The PDK used here is IHP SG13G2 with a modified .lib file: the timing, capacitance and power values were changed, while the .lef, .gds and wire RC files are unchanged. All results below are for the modified .lib, and differ from what the original PDK gives.

===== src/rtl/pc_update_unit.sv =====
// Program counter sequencer: BOOT/RUN/FLUSH/HALT control with branch, jump-register,
// stall and halt handling, plus a saturating count of issued fetches.
module pc_update_unit #(
    parameter logic [31:0] RESET_PC = 32'h0000_0000,
    parameter int          CNT_W    = 16
) (
    input  logic             clk,
    input  logic             rst,
    input  logic             stall,
    input  logic             branch_en,
    input  logic [31:0]      branch_offset,
    input  logic             jr_en,
    input  logic [31:0]      jr_addr,
    input  logic             halt,
    output logic [31:0]      pc,
    output logic [31:0]      pc_plus4,
    output logic             fetch_valid,
    output logic             halted,
    output logic [CNT_W-1:0] issue_cnt
);

    typedef enum logic [1:0] {S_BOOT, S_RUN, S_FLUSH, S_HALT} state_t;

    state_t           r_state;
    state_t           w_state_nxt;
    logic [31:0]      r_pc;
    logic [31:0]      w_pc_nxt;
    logic [CNT_W-1:0] r_cnt;
    logic             w_issue;

    always_ff @(posedge clk or negedge rst) begin
        if (!rst) r_state <= S_BOOT;
        else      r_state <= w_state_nxt;
    end

    // Halt outranks stall; redirects are only taken on an unstalled RUN cycle.
    always_comb begin
        w_state_nxt = r_state;
        w_pc_nxt    = r_pc;
        case (r_state)
            S_BOOT:  w_state_nxt = S_RUN;
            S_RUN: begin
                if (halt) begin
                    w_state_nxt = S_HALT;
                end else if (!stall) begin
                    if (jr_en) begin
                        w_pc_nxt    = {jr_addr[31:2], 2'b00};
                        w_state_nxt = S_FLUSH;
                    end else if (branch_en) begin
                        w_pc_nxt    = r_pc + branch_offset;
                        w_state_nxt = S_FLUSH;
                    end else begin
                        w_pc_nxt    = r_pc + 32'd4;
                    end
                end
            end
            S_FLUSH: w_state_nxt = halt ? S_HALT : S_RUN;
            S_HALT:  w_state_nxt = S_HALT;
            default: w_state_nxt = S_BOOT;
        endcase
    end

    always_comb begin
        fetch_valid = (r_state == S_RUN);
        halted      = (r_state == S_HALT);
        w_issue     = (r_state == S_RUN) && !stall;
    end

    always_ff @(posedge clk or negedge rst) begin
        if (!rst) r_pc <= RESET_PC;
        else      r_pc <= w_pc_nxt;
    end

    always_ff @(posedge clk or negedge rst) begin
        if (!rst) begin
            r_cnt <= '0;
        end else if (w_issue && (r_cnt != {CNT_W{1'b1}})) begin
            r_cnt <= r_cnt + CNT_W'(1);
        end
    end

    assign pc        = r_pc;
    assign pc_plus4  = r_pc + 32'd4;
    assign issue_cnt = r_cnt;

endmodule


===== config.mk =====
export PLATFORM = ihp-sg13g2
export DESIGN_NAME = pc_update_unit
export DESIGN_NICKNAME = d
export VERILOG_FILES = /design/src/rtl/pc_update_unit.sv
export SDC_FILE = /design/constraint.sdc
export NUM_CORES = 1
export LEC_CHECK = 0
export BUFFER_PORTS_ARGS = -buffer_cell sg13g2_buf_2
export CORE_MARGIN = 35
export CORE_UTILIZATION = 40
export CTS_CLUSTER_DIAMETER = 30
export DETAILED_ROUTE_END_ITERATION = 16
export GPL_TIMING_DRIVEN = 0
export LIB_FILES = /design/modified/sg13g2_stdcell_typ_1p20V_25C.lib
export SLEW_MARGIN = 40
export SYNTH_ARGS = -nofsm -noshare
export SYNTH_HDL_FRONTEND = slang
export SYNTH_SLANG_ARGS = --single-unit

===== constraint.sdc =====
create_clock -name clk -period 3.2 [get_ports clk]
set_input_delay 0.64 -clock clk [delete_from_list [all_inputs] [get_ports clk]]
set_output_delay 0.64 -clock clk [all_outputs]
set_load 0.1 [all_outputs]

===== ihp-sg13g2_excerpts/config.mk =====
# Some lines of ihp-sg13g2/config.mk
# The design's config.mk overrides what is set with ?=.
export DONT_USE_CELLS += \
sg13g2_lgcp_1 \
sg13g2_sighold \
sg13g2_slgcp_1 \
sg13g2_dfrbp_2
export MIN_ROUTING_LAYER    ?= Metal2
export MAX_ROUTING_LAYER    ?= Metal5

===== ihp-sg13g2_excerpts/tech.lef =====
# Some lines of ihp-sg13g2/lef/sg13g2_tech.lef
LAYER Metal2
  TYPE ROUTING ;
  DIRECTION VERTICAL ;
  PITCH 0.48 ;
  WIDTH 0.20 ;
END Metal2
LAYER Metal3
  TYPE ROUTING ;
  DIRECTION HORIZONTAL ;
  PITCH 0.42 ;
  WIDTH 0.20 ;
END Metal3
LAYER Metal4
  TYPE ROUTING ;
  DIRECTION VERTICAL ;
  PITCH 0.48 ;
  WIDTH 0.20 ;
END Metal4
LAYER Metal5
  TYPE ROUTING ;
  DIRECTION HORIZONTAL ;
  PITCH 0.42 ;
  WIDTH 0.20 ;
END Metal5
# Some lines of ihp-sg13g2/lef/sg13g2_stdcell.lef
SITE CoreSite
  CLASS CORE ;
  SIZE 0.48 BY 3.78 ;
END CoreSite

===== ihp-sg13g2_excerpts/setRC.tcl =====
# Some lines of ihp-sg13g2/setRC.tcl
# Resistance in kohm and capacitance in pF, per um of wire. Final timing uses extracted values instead.
set_layer_rc -layer Metal2 -resistance 2.53519E-03 -capacitance 1.69121E-04
set_layer_rc -layer Metal3 -resistance 1.54329E-03 -capacitance 1.82832E-04
set_layer_rc -layer Metal4 -resistance 6.31424E-04 -capacitance 1.66454E-04
set_layer_rc -layer Metal5 -resistance 6.84051E-04 -capacitance 8.57431E-05
set_wire_rc -signal -resistance 2.07259E-03 -capacitance 1.73072E-04
set_wire_rc -clock -resistance 2.48603E-03 -capacitance 1.44812E-04

===== ihp-sg13g2_excerpts/modified/cells.lib =====
/* modified .lib (not the original values) */
/* Excerpt of the modified library that the flow read. Cells: for some kinds of gate, the type with
   the most total area after synthesis of run 1. Some cells of the worst setup path after layout of
   run 1 are included. Some of that path's arcs have their delay table, with only the index points
   near the path's slews and loads. Of an arc's conditions, only those that set its delay on the
   path are kept. The other tables are samples, cut to their first index points. Everything else is
   left out. */
/* /design/modified/sg13g2_stdcell_typ_1p20V_25C.lib (modified) */
library (sg13g2_stdcell_typ_1p20V_25C) {
  delay_model : table_lookup;
  capacitive_load_unit (1,pf);
  leakage_power_unit : "1pW";
  time_unit : "1ns";
  voltage_unit : "1V";
  nom_voltage : 1.2;
  power_lut_template (POWER_7x7ds1) {
    variable_1 : input_transition_time;
    variable_2 : total_output_net_capacitance;
  }
  lu_table_template (TIMING_DELAY_7x7ds1) {
    variable_1 : input_net_transition;
    variable_2 : total_output_net_capacitance;
  }
  power_lut_template (passive_POWER_7x1ds1) {
    variable_1 : input_transition_time;
  }
  cell (sg13g2_a21oi_1) {
    area : 9.072;
    cell_leakage_power : 75.5548;
    pin (Y) {
      direction : "output";
      function : "!((A1*A2)+B1)";
    }
    pin (A1) {
      direction : "input";
      capacitance : 0.00313448;
    }
    pin (A2) {
      direction : "input";
      capacitance : 0.00317147;
    }
    pin (B1) {
      direction : "input";
      capacitance : 0.00299342;
    }
  }
  cell (sg13g2_a21oi_2) {
    area : 14.5152;
    pin (Y) {
      direction : "output";
      function : "!((A1*A2)+B1)";
      timing () {
        related_pin : "A2";
        timing_sense : negative_unate;
        timing_type : combinational;
        cell_fall (TIMING_DELAY_7x7ds1) {
          index_1 ("0.0186, 0.0966, 0.174, 0.3294");
          index_2 ("0.001, 0.0468");
          values ( \
            "0.0509064, 0.172406", \
            "0.0858756, 0.21914", \
            "0.108296, 0.259475", \
            "0.139113, 0.326087" \
          );
        }
      }
    }
    pin (A1) {
      direction : "input";
      capacitance : 0.00604556;
    }
    pin (A2) {
      direction : "input";
      capacitance : 0.00632349;
    }
    pin (B1) {
      direction : "input";
      capacitance : 0.00586571;
    }
  }
  cell (sg13g2_a22oi_1) {
    area : 10.8486;
    pin (Y) {
      direction : "output";
      function : "!((A1*A2)+(B1*B2))";
      timing () {
        related_pin : "A1";
        timing_sense : negative_unate;
        timing_type : combinational;
        when : "(A2 * B1)";
        cell_fall (TIMING_DELAY_7x7ds1) {
          index_1 ("0.0186, 0.0966");
          index_2 ("0.001, 0.0234");
          values ( \
            "0.055611, 0.174587", \
            "0.0951078, 0.227136" \
          );
        }
      }
    }
    pin (A1) {
      direction : "input";
      capacitance : 0.00322775;
    }
    pin (A2) {
      direction : "input";
      capacitance : 0.00321952;
    }
    pin (B1) {
      direction : "input";
      capacitance : 0.00315938;
    }
    pin (B2) {
      direction : "input";
      capacitance : 0.00313601;
    }
  }
  cell (sg13g2_and3_1) {
    area : 12.7008;
    cell_leakage_power : 121.729;
    pin (X) {
      direction : "output";
      function : "(A*B*C)";
      timing () {
        related_pin : "A";
        timing_sense : positive_unate;
        timing_type : combinational;
        cell_rise (TIMING_DELAY_7x7ds1) {
          index_1 ("0.0186, 0.0966");
          index_2 ("0.001, 0.0234");
          values ( \
            "0.0934964, 0.172128", \
            "0.126568, 0.205731" \
          );
        }
      }
    }
    pin (A) {
      direction : "input";
      capacitance : 0.00268786;
    }
    pin (B) {
      direction : "input";
      capacitance : 0.00266527;
    }
    pin (C) {
      direction : "input";
      capacitance : 0.00267383;
    }
  }
  cell (sg13g2_buf_1) {
    area : 7.2576;
    cell_leakage_power : 113.627;
    pin (X) {
      direction : "output";
      function : "A";
      timing () {
        related_pin : "A";
        timing_sense : positive_unate;
        timing_type : combinational;
        cell_rise (TIMING_DELAY_7x7ds1) {
          index_1 ("0.0186, 0.0966");
          index_2 ("0.001, 0.0234");
          values ( \
            "0.0646112, 0.14991", \
            "0.107867, 0.193996" \
          );
        }
      }
    }
    pin (A) {
      direction : "input";
      capacitance : 0.00233129;
    }
  }
  cell (sg13g2_buf_2) {
    area : 9.072;
    pin (X) {
      direction : "output";
      function : "A";
      timing () {
        related_pin : "A";
        timing_sense : positive_unate;
        timing_type : combinational;
        cell_rise (TIMING_DELAY_7x7ds1) {
          index_1 ("0.0186, 0.0966, 0.174");
          index_2 ("0.001, 0.0468, 0.078");
          values ( \
            "0.0728888, 0.164063, 0.220957", \
            "0.121561, 0.21414, 0.270972", \
            "0.153053, 0.247558, 0.304477" \
          );
        }
      }
    }
    pin (A) {
      direction : "input";
      capacitance : 0.00269784;
    }
  }
  cell (sg13g2_dfrbpq_1) {
    area : 48.9888;
    cell_leakage_power : 275.679;
    pin (Q) {
      direction : "output";
      function : "IQ";
      timing () {
        related_pin : "CLK";
        timing_sense : non_unate;
        timing_type : rising_edge;
        cell_rise (TIMING_DELAY_7x7ds1) {
          index_1 ("0.0186, 0.0966");
          index_2 ("0.001, 0.0234, 0.039");
          values ( \
            "0.186011, 0.263652, 0.315198", \
            "0.230721, 0.309045, 0.360729" \
          );
        }
      }
    }
    pin (CLK) {
      direction : "input";
      capacitance : 0.00238192;
      internal_power () {
        rise_power (passive_POWER_7x1ds1) {
          index_1 ("0.0186, 0.0966");
          values ( \
            "0.0176749, 0.0170568" \
          );
        }
      }
    }
    pin (D) {
      direction : "input";
      capacitance : 0.00122087;
    }
    pin (RESET_B) {
      direction : "input";
      capacitance : 0.00437453;
    }
    ff (IQ,IQN) {
      clear : "RESET_B'";
      clocked_on : "CLK";
      next_state : "D";
    }
  }
  cell (sg13g2_inv_1) {
    area : 5.4432;
    cell_leakage_power : 52.2927;
    pin (Y) {
      direction : "output";
      function : "!(A)";
      timing () {
        related_pin : "A";
        timing_sense : negative_unate;
        timing_type : combinational;
        cell_rise (TIMING_DELAY_7x7ds1) {
          index_1 ("0.0186, 0.0966");
          index_2 ("0.001, 0.0234");
          values ( \
            "0.0347543, 0.143476", \
            "0.0673184, 0.215271" \
          );
        }
      }
    }
    pin (A) {
      direction : "input";
      capacitance : 0.00341227;
    }
  }
  cell (sg13g2_mux2_1) {
    area : 18.144;
    cell_leakage_power : 253.729;
    pin (X) {
      direction : "output";
      function : "(!S*A0)+(S*A1)";
      timing () {
        related_pin : "A0";
        timing_sense : positive_unate;
        timing_type : combinational;
        cell_rise (TIMING_DELAY_7x7ds1) {
          index_1 ("0.0186, 0.0966, 0.174");
          index_2 ("0.001, 0.0234, 0.039");
          values ( \
            "0.1112, 0.2106, 0.27308", \
            "0.161187, 0.261055, 0.32367", \
            "0.195202, 0.296327, 0.359144" \
          );
        }
      }
    }
    pin (A0) {
      direction : "input";
      capacitance : 0.00322544;
    }
    pin (A1) {
      direction : "input";
      capacitance : 0.00334615;
    }
    pin (S) {
      direction : "input";
      capacitance : 0.00585836;
    }
  }
  cell (sg13g2_nand2_1) {
    area : 7.2576;
    cell_leakage_power : 43.8726;
    pin (Y) {
      direction : "output";
      function : "!(A*B)";
      timing () {
        related_pin : "A";
        timing_sense : negative_unate;
        timing_type : combinational;
        cell_rise (TIMING_DELAY_7x7ds1) {
          index_1 ("0.0186, 0.0966");
          index_2 ("0.001, 0.0234, 0.039");
          values ( \
            "0.0286247, 0.109444, 0.163921", \
            "0.0550691, 0.163186, 0.219607" \
          );
        }
      }
    }
    pin (A) {
      direction : "input";
      capacitance : 0.00360741;
    }
    pin (B) {
      direction : "input";
      capacitance : 0.00372265;
    }
  }
  cell (sg13g2_nor2_1) {
    area : 7.2576;
    cell_leakage_power : 42.291;
    pin (Y) {
      direction : "output";
      function : "!(A+B)";
      timing () {
        related_pin : "A";
        timing_sense : negative_unate;
        timing_type : combinational;
        cell_rise (TIMING_DELAY_7x7ds1) {
          index_1 ("0.0186, 0.0966, 0.174");
          index_2 ("0.001, 0.0234, 0.039");
          values ( \
            "0.0587271, 0.242084, 0.367774", \
            "0.0918548, 0.285656, 0.411769", \
            "0.109855, 0.323674, 0.451396" \
          );
        }
      }
    }
    pin (A) {
      direction : "input";
      capacitance : 0.00307109;
    }
    pin (B) {
      direction : "input";
      capacitance : 0.00294825;
    }
  }
  cell (sg13g2_o21ai_1) {
    area : 9.072;
    cell_leakage_power : 122.841;
    pin (Y) {
      direction : "output";
      function : "!((A1+A2)*B1)";
      timing () {
        related_pin : "A2";
        timing_sense : negative_unate;
        timing_type : combinational;
        cell_rise (TIMING_DELAY_7x7ds1) {
          index_1 ("0.0966, 0.174");
          index_2 ("0.001, 0.0234");
          values ( \
            "0.124814, 0.357829", \
            "0.15413, 0.407249" \
          );
        }
      }
      timing () {
        related_pin : "B1";
        timing_sense : negative_unate;
        timing_type : combinational;
        when : "(!A1 * A2)";
        cell_fall (TIMING_DELAY_7x7ds1) {
          index_1 ("0.0966, 0.174");
          index_2 ("0.001, 0.0234");
          values ( \
            "0.0728726, 0.234165", \
            "0.0885462, 0.282094" \
          );
        }
      }
      internal_power () {
        related_pin : "B1";
        rise_power (POWER_7x7ds1) {
          index_1 ("0.0186, 0.0966");
          index_2 ("0.001, 0.0234, 0.039");
          values ( \
            "0.00281361, 0.00366683, 0.00365417", \
            "0.00255881, 0.0032747, 0.00333945" \
          );
        }
      }
    }
    pin (A1) {
      direction : "input";
      capacitance : 0.00333783;
    }
    pin (A2) {
      direction : "input";
      capacitance : 0.00330719;
    }
    pin (B1) {
      direction : "input";
      capacitance : 0.00317753;
    }
  }
  cell (sg13g2_or2_1) {
    area : 9.072;
    cell_leakage_power : 98.8097;
    pin (X) {
      direction : "output";
      function : "(A+B)";
    }
    pin (A) {
      direction : "input";
      capacitance : 0.00283906;
    }
    pin (B) {
      direction : "input";
      capacitance : 0.00264169;
    }
  }
  cell (sg13g2_or3_1) {
    area : 12.7008;
    pin (X) {
      direction : "output";
      function : "(A+B+C)";
      timing () {
        related_pin : "A";
        timing_sense : positive_unate;
        timing_type : combinational;
        cell_fall (TIMING_DELAY_7x7ds1) {
          index_1 ("0.0186, 0.0966, 0.174");
          index_2 ("0.001, 0.0234");
          values ( \
            "0.180832, 0.282756", \
            "0.217563, 0.319698", \
            "0.243205, 0.346948" \
          );
        }
      }
    }
    pin (A) {
      direction : "input";
      capacitance : 0.00298336;
    }
    pin (B) {
      direction : "input";
      capacitance : 0.00290677;
    }
    pin (C) {
      direction : "input";
      capacitance : 0.00276354;
    }
  }
  cell (sg13g2_xnor2_1) {
    area : 14.5152;
    cell_leakage_power : 194.767;
    pin (Y) {
      direction : "output";
      function : "!(A^B)";
      timing () {
        related_pin : "A";
        timing_sense : non_unate;
        timing_type : combinational;
        cell_rise (TIMING_DELAY_7x7ds1) {
          index_1 ("0.0186, 0.0966");
          index_2 ("0.001, 0.0234, 0.039");
          values ( \
            "0.100089, 0.343004, 0.508478", \
            "0.150766, 0.402193, 0.568337" \
          );
        }
      }
      internal_power () {
        related_pin : "B";
        rise_power (POWER_7x7ds1) {
          index_1 ("0.0186, 0.0966");
          index_2 ("0.001, 0.0234");
          values ( \
            "0.00859103, 0.00855533", \
            "0.00822687, 0.00839713" \
          );
        }
      }
    }
    pin (A) {
      direction : "input";
      capacitance : 0.00489096;
    }
    pin (B) {
      direction : "input";
      capacitance : 0.00442683;
    }
  }
}

Results with the modified .lib:
Cells and area after synthesis of run 1, for the excerpt's cell types
{ "synth_cell_usage": {"columns": ["cell_type", "n", "area_um2"], "rows": [
  ["dfrbpq_1", 50, 2449.4],
  ["xnor2_1", 59, 856.4],
  ["o21ai_1", 75, 680.4],
  ["a21oi_1", 60, 544.3],
  ["nor2_1", 75, 544.3],
  ["nand2_1", 70, 508.0],
  ["a22oi_1", 27, 292.9],
  ["buf_1", 31, 225.0],
  ["inv_1", 36, 196.0],
  ["and3_1", 14, 177.8],
  ["buf_2", 18, 163.3],
  ["mux2_1", 9, 163.3],
  ["or2_1", 13, 117.9],
  ["or3_1", 5, 63.5],
  ["a21oi_2", 4, 58.1],
  ["other types (19)", 204, 2402.3],
  ["total", 750, 9442.9]
]} }

Slew, load and delay along the final worst setup path of run 1
With extracted wires. A load is pins plus wire; the timer also models wire resistance, so a delay can differ from the table's value at that load.
{ "layout_path_start": {"path_type": "input-to-reg", "port_arrival_ns": 0.6400} }
{ "layout_arcs": {"columns": ["cell_type", "arc", "edges", "input_wire_delay_ns", "input_slew_ns", "fanout", "output_load_pF", "arc_delay_ns"], "rows": [
  ["buf_8", "A to X", "rise to rise", 0.0003, 0.0006, 3, 0.0146, 0.0681],
  ["a22oi_1", "A1 to Y", "rise to fall", 0.0001, 0.0257, 2, 0.0068, 0.0900],
  ["or3_1", "A to X", "fall to fall", 0.0000, 0.0961, 2, 0.0121, 0.2680],
  ["a221oi_1", "A1 to Y", "fall to rise", 0.0002, 0.0827, 1, 0.0036, 0.1925],
  ["buf_2", "A to X", "rise to rise", 0.0000, 0.1448, 3, 0.0169, 0.1736],
  ["buf_1", "A to X", "rise to rise", 0.0003, 0.0632, 1, 0.0074, 0.1139],
  ["a21oi_2", "A2 to Y", "rise to fall", 0.0001, 0.0524, 2, 0.0117, 0.0956],
  ["o21ai_1", "A2 to Y", "fall to rise", 0.0002, 0.1096, 1, 0.0140, 0.2669],
  ["a21oi_2", "A2 to Y", "rise to fall", 0.0002, 0.2498, 4, 0.0231, 0.2043],
  ["o21ai_1", "A2 to Y", "fall to rise", 0.0005, 0.1633, 1, 0.0054, 0.1990],
  ["buf_2", "A to X", "rise to rise", 0.0000, 0.1522, 3, 0.0194, 0.1818],
  ["a21oi_2", "A1 to Y", "rise to fall", 0.0003, 0.0694, 5, 0.0257, 0.1393],
  ["or2_1", "A to X", "fall to fall", 0.0006, 0.1234, 2, 0.0130, 0.2236],
  ["a221oi_1", "B2 to Y", "fall to rise", 0.0001, 0.0782, 1, 0.0053, 0.2100],
  ["o21ai_1", "B1 to Y", "rise to fall", 0.0000, 0.1685, 1, 0.0113, 0.1751]
]} }
{ "layout_path_end": {"t_arrival_ns": 3.2450, "t_required_ns": 3.2643, "slack_ns": 0.0193} }

Results with the modified .lib:
==> results of run 1 <==
cell usage in the layout (no fill, tap or decap), drive strengths merged, types with 16 or more instances in the layout:
cell / synthesis / routed
nand2b: 19 / 19
a21o: 22 / 22
xor2: 19 / 19
xnor2: 59 / 59
nand3: 29 / 29
nor2: 75 / 75
o21ai: 75 / 75
nor3: 27 / 27
a21oi: 64 / 64
a22oi: 27 / 27
nand2: 70 / 70
and3: 16 / 16
buf: 63 / 341
inv: 37 / 37
a221oi: 16 / 16
dfrbpq: 50 / 50
worst max-delay path by stage:
| stage | start | to | slack [ps] | depth (start not counted) |
|---|---|---|---|---|
| 6_report | branch_offset[1] | pc[16] | 20 | 15 |
| 2_1_floorplan | pc[2] | pc[30] | -1020 | 14 |
| 3_3_place_gp | branch_offset[0] | pc[31] | -440 | 15 |
| 3_5_place_dp | branch_offset[16] | pc[30] | -550 | 14 |
| 4_1_cts | pc[3] | pc_plus4[31] | -7 | 11 |
| 5_1_grt | pc[17] | pc[17] | -160 | 20 |
repair_timing:
action,in CTS,in global routing
endpoints found under the setup margin,32,21
pin swaps,9,29
gates resized for setup,42,24
gates cloned,0,0
setup buffers,20,59
per-layer routing:
| layer | global-route usage (%) | part of all wire [%] |
|---|---|---|
| Metal2 | 17.6 | 47 |
| Metal3 | 14.2 | 48 |
| Metal4 | 0.0677 | 4.5 |
| Metal5 | 0 | 0.31 |
cells in the mapped netlist (7+ instances only):
master / n
mux2_1: 9
dfrbpq_1: 50
buf_1: 31
and3_1: 14
nor2b_1: 8
and4_1: 9
buf_4: 7
a22oi_1: 27
nor3_1: 27
buf_2: 18
buf_8: 7
inv_1: 36
nand2b_1: 19
xnor2_1: 59
o21ai_1: 75
a21oi_1: 60
a221oi_1: 16
nor2_1: 75
or2_1: 13
xor2_1: 19
nand2_1: 70
nand3_1: 29
nand4_1: 8
a21o_1: 22
and2_1: 15
cell type report:
class,instances,share of cell area (%)
plain buffers,57,4.78
clock buffers,16,2.24
inverters,37,1.71
multi-input cells,600,50.9
flip-flops and latches,50,20.3
repair buffers,268,20.0
metrics by stage:
stage	util (%)	TNS [ps]	total power [uW]	instance area, sq um
global placement	47.7	-2810	2310	10800
global route	54.0	-681	2970	12200
floorplan	-	-9590	2100	9510
detailed placement	49.3	-6520	2330	11200
CTS	51.8	-7.15	2840	11700
finish	54.0	0	2880	12200
cells by family after synthesis:
kind of cell / count (synthesis) / share of synthesized area [%]
AOI/OAI and AO/OA: 204 / 22.1
and+or+nand+nor: 309 / 29.1
muxes: 9 / 1.73
DFF: 50 / 25.9
xor gates and xnor gates: 78 / 12.0
buffers and inverters: 100 / 9.09
registers in the layout, summed over array words and instances, names as in the netlist:
name,cells
pc,32
r_state,2
issue_cnt,16
worst max-delay path: cells and delay by family:
kind	cells	cell delay, ps
simple gates	2	490
buf+inv	4	530
compound gates	9	1580
power by group through the flow:
stage	logic, uW	clock network (uW)	registers [uW]
2_1_floorplan	514	0	1580
3_3_place_gp	860	0	1450
3_5_place_dp	881	0	1450
4_1_cts	919	491	1430
5_1_grt	1030	511	1440
6_report	970	478	1430
==> metrics.txt, run 1 <==
Longest Clk Path Bufs 2; WHS Endpoint r_state[1]; Placed Cells 941; residual overflow from global routing 0; reg-to-reg critical path endpoint pc[16]; fin crit period 3180 ps; synthesis warning total 1; R2R depth 16; syn nets 820; status completed; relative slew slack 82.6%; area of the mapped netlist 0.00944 sq mm; Max-Cap Viols 0; setup violators final 0; nets@finish 1093; Metal4 routed WL 1450 um; largest net degree at the start of global routing 9; crit path max fanout 5; number of global-route vias before repair 5988; critical path, cell by cell buf_8, a22oi_1, or3_1, a221oi_1, buf_2, buf_1, a21oi_2, o21ai_1, a21oi_2, o21ai_1, buf_2, a21oi_2, or2_1, a221oi_1, o21ai_1; Slew Viols, Final 0; Wirelength per Cell 31.6 um; vias per std cell 6.14; PwrDens 236 mW/mm^2; num rows 39; Boundary Pins 152; P_int 2070 uW; Distinct cells, synth 34; post-synth top area cell dfrbpq_1; Layout area overhead 29.5%; sequential power share 49.7%; vias 6315; Die Area 0.0500 sq mm; top_reg_cell synth dfrbpq_1; Tcrit/Tclk final 99.4%; final wirelength 32500 um; CP Launch Type input pin; Place WS -554 ps; ANT cells 0; H-tree depth 3; CP max stage cell or3_1; Metal2 wire length 15300 um; sw frac 28.0%; Port-buffer cells 143; Root Driver buf_8; layout cell share with drive strength beyond 1 24.6%; clock network fraction of total power 16.6%; worst IR drop on VDD 4.37 mV; Pleak 0.540 uW; DR DRC count 0; r2r startpoint pc[2]; # fillers 1392; # clock sinks 50; fin worst setup slack 19.3 ps; die height 224 um; Max stage delay on crit path 270 ps; register area 0.00248 sq mm; # Taps 0; FMAX 0.314 GHz; Comb power frac 33.7%; max-fanout violation count 0; hold_ws 380 ps; die width 224 um; R2R Setup Slk 40 ps; WHS Path Cells 2; Syn Area/Cell 12.6 sq um; sequential area share after synthesis 25.9%; Psw 805 uW; post-DP HPWL 25600 um; Finished Layout Cells 1028; clk slew on worst S/H paths 50 ps; Metal3 WL post-DR 15600 um; core area 0.0226 sq mm; WS Path Type in2reg; Setup Skew 5.08 ps; multi-input logic area 0.00623 sq mm; endpoints failing hold 0; first-pass GRT wire length 44800 um; worst slew pin tran 437 ps; Num CTS Buffers 9; initial core utilization 41.7%; Worst Setup End Kind flop; DRT iter0 DRCs 350; initial antenna violation count 0; RSZ-0062 raised after global routing true; Yosys top cell area share 25.9%; GP Congestion 0.559; min-delay src r_state[0]; #FFs+latches synth 50; Hold Path Class reg2reg; Req. time, crit path 3260 ps; CTS tree built; dominant cells by area after synthesis dfrbpq_1, xnor2_1, o21ai_1; first-pass iteration count of the detailed router 5; Antenna Nets Post-Route 0; Skew-Pair Late Insertion Delay 240 ps; Synth Instances 750; GRT Util Overall 7.89%; crit path DAT 3250 ps; hold buffer count at cts 0
Note: power is estimated with default switching activity, not from simulation.
==> inputs of run 2 (changes only) <==
--- a/config.mk
+++ b/config.mk
@@ -5,11 +5,11 @@
 export SDC_FILE = /design/constraint.sdc
 export NUM_CORES = 1
 export LEC_CHECK = 0
-export BUFFER_PORTS_ARGS = -buffer_cell sg13g2_buf_2
 export CORE_MARGIN = 35
 export CORE_UTILIZATION = 40
 export CTS_CLUSTER_DIAMETER = 30
 export DETAILED_ROUTE_END_ITERATION = 16
+export DONT_BUFFER_PORTS = 1
 export GPL_TIMING_DRIVEN = 0
 export LIB_FILES = /design/modified/sg13g2_stdcell_typ_1p20V_25C.lib
 export SLEW_MARGIN = 40
Results with the modified .lib:
==> run 2 against run 1 <==
Effect of this change:
- the run now ends with setup timing unresolved
- hold slack improved by 6.5 ps
- flip-flop and latch count did not move
- sequential power rose by 11%
- power rose by 3.1%
- critical endpoint is now pc[30]
- worst setup slack got worse by 350 ps
- first-iteration DRC count rose by 49%
- via count rose by 2.1%
- register-to-register slack got worse by 370 ps
- critical path type is now reg2reg
- non-clock buffer count fell by 71
- clock power rose by 1%
- core utilization rose by 1.1 points
- cell count fell by 6.9%
==> metrics.txt, run 2 (same netlist as run 1, synthesis figures left out) <==
setup violators final 20 (was 0); crit path DAT 3640 ps (was 3250 ps); first-pass GRT wire length 47600 um (was 44800 um); commonest non-fill, non-tap cells in the layout buf_1, o21ai_1, nand2_1 (was buf_2, buf_1, o21ai_1); # Taps 0 (unchanged); post-DP HPWL 25500 um (was 25600 um); number of global-route vias before repair 5961 (was 5988); relative slew slack 69.4% (was 82.6%); status complete, but fails checks (was completed); first-pass iteration count of the detailed router 5 (unchanged); hold buffer count at cts 0 (unchanged); PwrDens 238 mW/mm^2 (was 236 mW/mm^2); CP startpoint pc[17] (was branch_offset[1]); clock network fraction of total power 16.3% (was 16.6%); Slew Viols, Final 0 (unchanged); Root Driver buf_8 (unchanged); crit path max fanout 8 (was 5); Max-Cap Viols 0 (unchanged); R2R Setup Slk -330 ps (was 40 ps); Pleak 0.558 uW (was 0.540 uW); fin worst setup slack -327 ps (was 19.3 ps); initial core utilization 41.7% (unchanged); Wirelength per Cell 34.9 um (was 31.6 um); clk slew on worst S/H paths 50 ps (about the same); min-delay src r_state[0] (unchanged); Comb power frac 30.2% (was 33.7%); # fillers 1290 (was 1392); Place WS -794 ps (was -554 ps); failing checks setup timing; vias per std cell 6.74 (was 6.14); Num CTS Buffers 9 (unchanged); P_int 2160 uW (was 2070 uW); Antenna Nets Post-Route 0 (unchanged); Placed Cells 819 (was 941); initial antenna violation count 0 (unchanged); RSZ-0062 raised after global routing true (unchanged); Boundary Pins 152 (unchanged); commonest non-fill, non-tap cell in the layout buf_1 (was buf_2); WS Path Type reg2reg (was in2reg); die height 224 um (unchanged); most used cell, CP nor4_2; CTS tree built (unchanged); Worst Setup End Kind flop (unchanged); Hold Path Class reg2reg (unchanged); Req. time, crit path 3310 ps (was 3260 ps); worst slew pin tran 767 ps (was 437 ps); vias 6447 (was 6315); Setup Skew 10.1 ps (was 5.08 ps); R2R depth 16 (unchanged); final wirelength 33400 um (was 32500 um); WP buf/inv 6 (was 4); layout cell share with drive strength beyond 1 21.0% (was 24.6%); endpoints failing hold 0 (unchanged); residual overflow from global routing 0 (unchanged); ANT cells 0 (unchanged); FMAX 0.283 GHz (was 0.314 GHz); Layout area overhead 32.2% (was 29.5%); Psw 811 uW (was 805 uW); largest net degree at the start of global routing 51 (was 9); GRT Util Overall 8.37% (was 7.89%); max-fanout violation count 0 (unchanged); Die Area 0.0500 sq mm (unchanged); WHS Path Cells 2 (unchanged); reg-to-reg critical path endpoint pc[30] (was pc[16]); critical path, cell by cell buf_8, buf_16, nand4_1, buf_1, nor4_2, and4_2, and4_2, nand3_1, buf_2, xnor2_1, buf_2, a221oi_1, inv_2, nor4_2, mux2_1, nor4_2 (was buf_8, a22oi_1, or3_1, a221oi_1, buf_2, buf_1, a21oi_2, o21ai_1, a21oi_2, o21ai_1, buf_2, a21oi_2, or2_1, a221oi_1, o21ai_1); DR DRC count 0 (unchanged); Port-buffer cells 0 (was 143); CP max stage cell dfrbpq_2 (was or3_1); Max stage delay on crit path 410 ps (was 270 ps); H-tree depth 3 (unchanged); core area 0.0226 sq mm (unchanged); die width 224 um (unchanged); sw frac 27.3% (was 28.0%); Tcrit/Tclk final 110% (was 99.4%); delay-heaviest family, CP simple AND/OR/NAND/NOR gates (was compound AO/OA/AOI/OAI gates); max reg flops 32 (unchanged); DRT iter0 DRCs 520 (was 350); worst IR drop on VDD 4.22 mV (was 4.37 mV); Final Cell Area 0.0125 sq mm (was 0.0122 sq mm); CP Launch Type flop (was input pin); fin crit period 3530 ps (was 3180 ps); # clock sinks 50 (unchanged); dpl cell area 0.0105 sq mm (was 0.0112 sq mm); r2r startpoint pc[17] (was pc[2]); Skew-Pair Late Insertion Delay 250 ps (was 240 ps); Finished Layout Cells 957 (was 1028); WHS Endpoint r_state[1] (unchanged); sequential power share 53.4% (was 49.7%); num rows 39 (unchanged); Longest Clk Path Bufs 2 (unchanged); GP Congestion 0.562 (was 0.559); nets@finish 1022 (was 1093)
run 2: stage by stage:
step / hold WS [ps] / util [%] / TNS (ps) / total power, uW
after detailed placement: 364 / 46.3 / -23050 / 2320
after floorplan: 338 / - / -9590 / 2100
final: 387 / 55.1 / -2070 / 2970
after global routing: 420 / 55.1 / -6190 / 3060
after global placement: 348 / 42.0 / -26940 / 2190
after CTS: 385 / 52.8 / -2230 / 2900
run 2: power groups by stage:
stage,logic [uW],clock network [uW],registers (uW)
global route,943,526,1590
finish,898,485,1590
detailed placement,720,0,1600
floorplan,514,0,1580
CTS,810,497,1590
global placement,591,0,1600
run 2: area by class of cell:
| class | instances | area [sq um] | area share [%] |
|---|---|---|---|
| multi-input combinational | 600 | 6360 | 50.9 |
| sequential | 50 | 2490 | 20.0 |
| timing repair buffer | 193 | 2450 | 19.7 |
| buffer | 61 | 699 | 5.60 |
| clock buffer | 16 | 274 | 2.19 |
| inverter | 37 | 205 | 1.64 |
run 2: what timing repair did:
action                     in CTS  in global routing
pin swaps                      43                 72
setup buffers                 143                 42
resized for setup              71                 61
setup endpoints to repair      60                 40
run 2: how the worst max path moves through the flow:
stage                               to  slack (ps)  cells after the start
after floorplan                 pc[30]       -1020                     14
final                           pc[30]        -330                     16
after CTS                 pc_plus4[31]        -340                     11
after detailed placement        pc[26]        -790                      9
after global routing            pc[30]        -540                     16
after global placement          pc[30]       -1510                     11
run 2: tightest hold or removal path, stage by stage, from the launching register on:
cell and delay (ps):
dfrbpq_1 230, a21oi_1 70, nor2_1 50
run 2: layer usage:
layer | routed length [um] | vias to the layer above | share of wire [%] | global-route usage (%)
Metal5 | 0 | - | 0 | 0
Metal4 | 2520 | 0 | 7.6 | 0.558
Metal3 | 15500 | 369 | 47 | 14.1
Metal2 | 15300 | 3034 | 46 | 19.4
Metal1 | - | 3044 | - | -
==> inputs of run 3 (changes only) <==
--- a/config.mk
+++ b/config.mk
@@ -16,3 +16,4 @@
 export SYNTH_ARGS = -nofsm -noshare
 export SYNTH_HDL_FRONTEND = slang
 export SYNTH_SLANG_ARGS = --single-unit
+export TNS_END_PERCENT = 1
Results with the modified .lib:
==> run 3 against run 2 <==
Effect of this change:
- the run still ends with setup timing unresolved
- hold slack got worse by 2.0 ps
- die area did not move
- power is 4.2% lower
- first-iteration DRC count down 20%
- core utilization down 5.5 points
- combinational power down 13%
- flip-flop and latch count did not move
- sequential power about the same
- clock skew fell by 2.3 ps
- maximum frequency fell by 0.88%
==> metrics.txt, run 3 (same netlist as run 1, synthesis figures left out) <==
Skew-Pair Late Insertion Delay 250 ps (about the same); Metal3 WL post-DR 14100 um (was 15500 um); fin worst setup slack -359 ps (was -327 ps); first-pass iteration count of the detailed router 5 (unchanged); status complete, but fails checks (unchanged); crit path max fanout 2 (was 8); commonest non-fill, non-tap cells in the layout buf_1, o21ai_1, nor2_1 (was buf_1, o21ai_1, nand2_1); die width 224 um (unchanged); Root Driver buf_8 (unchanged); RSZ-0062 raised after global routing true (unchanged); WS Path Type reg2out (was reg2reg); Setup Skew 7.84 ps (was 10.1 ps); CTS tree built (unchanged); Place WS -809 ps (was -794 ps); largest net degree at the start of global routing 51 (unchanged); number of global-route vias before repair 5602 (was 5961); Hold Path Class reg2reg (unchanged); sw frac 27.3% (about the same); Finished Layout Cells 857 (was 957); relative slew slack 69.1% (was 69.4%); setup violators final 22 (was 20); Pleak 0.587 uW (was 0.558 uW); vias per std cell 7.02 (was 6.74); worst slew pin tran 775 ps (was 767 ps); max-fanout violation count 0 (unchanged); final setup TNS -3480 ps (was -2070 ps); Psw 777 uW (was 811 uW); Metal2 wire length 15100 um (was 15300 um); vias 6020 (was 6447); fin util 49.6% (was 55.1%); GP Congestion 0.552 (was 0.562); endpoints failing hold 0 (unchanged); Num CTS Buffers 9 (unchanged); Slew Viols, Final 0 (unchanged); layout cell share with drive strength beyond 1 16.8% (was 21.0%); Comb power frac 27.5% (was 30.2%); residual overflow from global routing 0 (unchanged); delay-heaviest family, CP simple AND/OR/NAND/NOR gates (unchanged); Antenna Nets Post-Route 0 (unchanged); worst IR drop on VDD 3.59 mV (was 4.22 mV); clk slew on worst S/H paths 50 ps (about the same); FMAX 0.281 GHz (was 0.283 GHz); Tcrit/Tclk final 111% (was 110%); clock network fraction of total power 16.8% (was 16.3%); max reg flops 32 (unchanged); Max-Cap Viols 0 (unchanged); # clock sinks 50 (unchanged); final wirelength 31800 um (was 33400 um); CP max stage cell dfrbpq_2 (unchanged); ANT cells 0 (unchanged); Boundary Pins 152 (unchanged); post-DP HPWL 25700 um (was 25500 um); sequential power share 55.7% (was 53.4%); Worst Setup End Kind output port (was flop); core area 0.0226 sq mm (unchanged); Metal4 routed WL 2580 um (was 2520 um); Longest Clk Path Bufs 2 (unchanged); commonest non-fill, non-tap cell in the layout buf_1 (unchanged); first-pass GRT wire length 45300 um (was 47600 um); die height 224 um (unchanged); fin crit period 3560 ps (was 3530 ps); Req. time, crit path 2560 ps (was 3310 ps); Port-buffer cells 0 (unchanged); Layout area overhead 18.9% (was 32.2%); crit path DAT 2920 ps (was 3640 ps); initial core utilization 41.7% (unchanged); Max stage delay on crit path 410 ps (about the same); DRT iter0 DRCs 417 (was 520); # Taps 0 (unchanged); WP buf/inv 3 (was 6); Final Cell Area 0.0112 sq mm (was 0.0125 sq mm); critical path, cell by cell buf_8, buf_16, nand4_1, nor4_2, and4_2, and4_2, nand3_1, nor2_2, xor2_1, buf_8 (was buf_8, buf_16, nand4_1, buf_1, nor4_2, and4_2, and4_2, nand3_1, buf_2, xnor2_1, buf_2, a221oi_1, inv_2, nor4_2, mux2_1, nor4_2); PwrDens 253 mW/mm^2 (was 238 mW/mm^2); initial antenna violation count 0 (unchanged); failing checks setup timing (unchanged); CP Launch Type flop (unchanged); GRT Util Overall 8.09% (was 8.37%); # fillers 1399 (was 1290); H-tree depth 3 (unchanged); Placed Cells 819 (unchanged); P_int 2070 uW (was 2160 uW); Die Area 0.0500 sq mm (unchanged); hold buffer count at cts 0 (unchanged); num rows 39 (unchanged); Wirelength per Cell 37.2 um (was 34.9 um); dpl cell area 0.0105 sq mm (about the same); nets@finish 922 (was 1022); DR DRC count 0 (unchanged)
[run 3: layout make-up]
cell class	count	area, sq um	area share, %
plain buffers	61	675	6.01
repair buffers	93	1350	12.0
flip-flops and latches	50	2490	22.2
multi-input cells	600	6230	55.5
inverters	37	209	1.86
clock buffers	16	272	2.42
[run 3: power groups by stage]
stage                     clock (uW)  combinational [uW]  sequential (uW)
after floorplan                    0                 515             1580
after global placement             0                 593             1600
after detailed placement           0                 721             1600
after CTS                        486                 764             1590
after global routing             515                 828             1590
final                            479                 783             1580
[run 3: worst paths after layout]
path | start | to | cells past startpoint | slack, ps
worst max-delay path | pc[20] | pc_plus4[31] | 10 | -360
worst min-delay path | r_state[0] | r_state[1] | 2 | 380
worst max register to register | pc[20] | pc[30] | 13 | -300
worst min register to register | r_state[0] | r_state[1] | 2 | 380
max in group asynchronous | rst | pc[4] | 0 | 2630
min in group asynchronous | rst | pc[14] | 0 | 510
[run 3: worst min-delay path, stage by stage, from the launching register on]
cell and delay (ps):
dfrbpq_1 230, a21oi_1 60, nor2_1 50
[run 3: per-stage QoR]
stage	total power [uW]	hold WS [ps]
CTS	2840	388
finish	2850	385
floorplan	2100	338
global route	2930	434
detailed placement	2320	365
global placement	2190	354
[run 3: what timing repair did]
action	in CTS	in global routing
pin swaps	23	14
setup buffers	18	6
endpoints found under the setup margin	61	44
gates resized for setup	52	11
cloned	0	0
[run 3: routing by layer]
metal	vias to the layer above	global-route usage (%)	part of all wire, %
Metal1	2847	-	-
Metal3	343	13.1	44
Metal4	5	0.770	8.1
Metal5	-	0	0.091
Metal2	2825	19.1	47
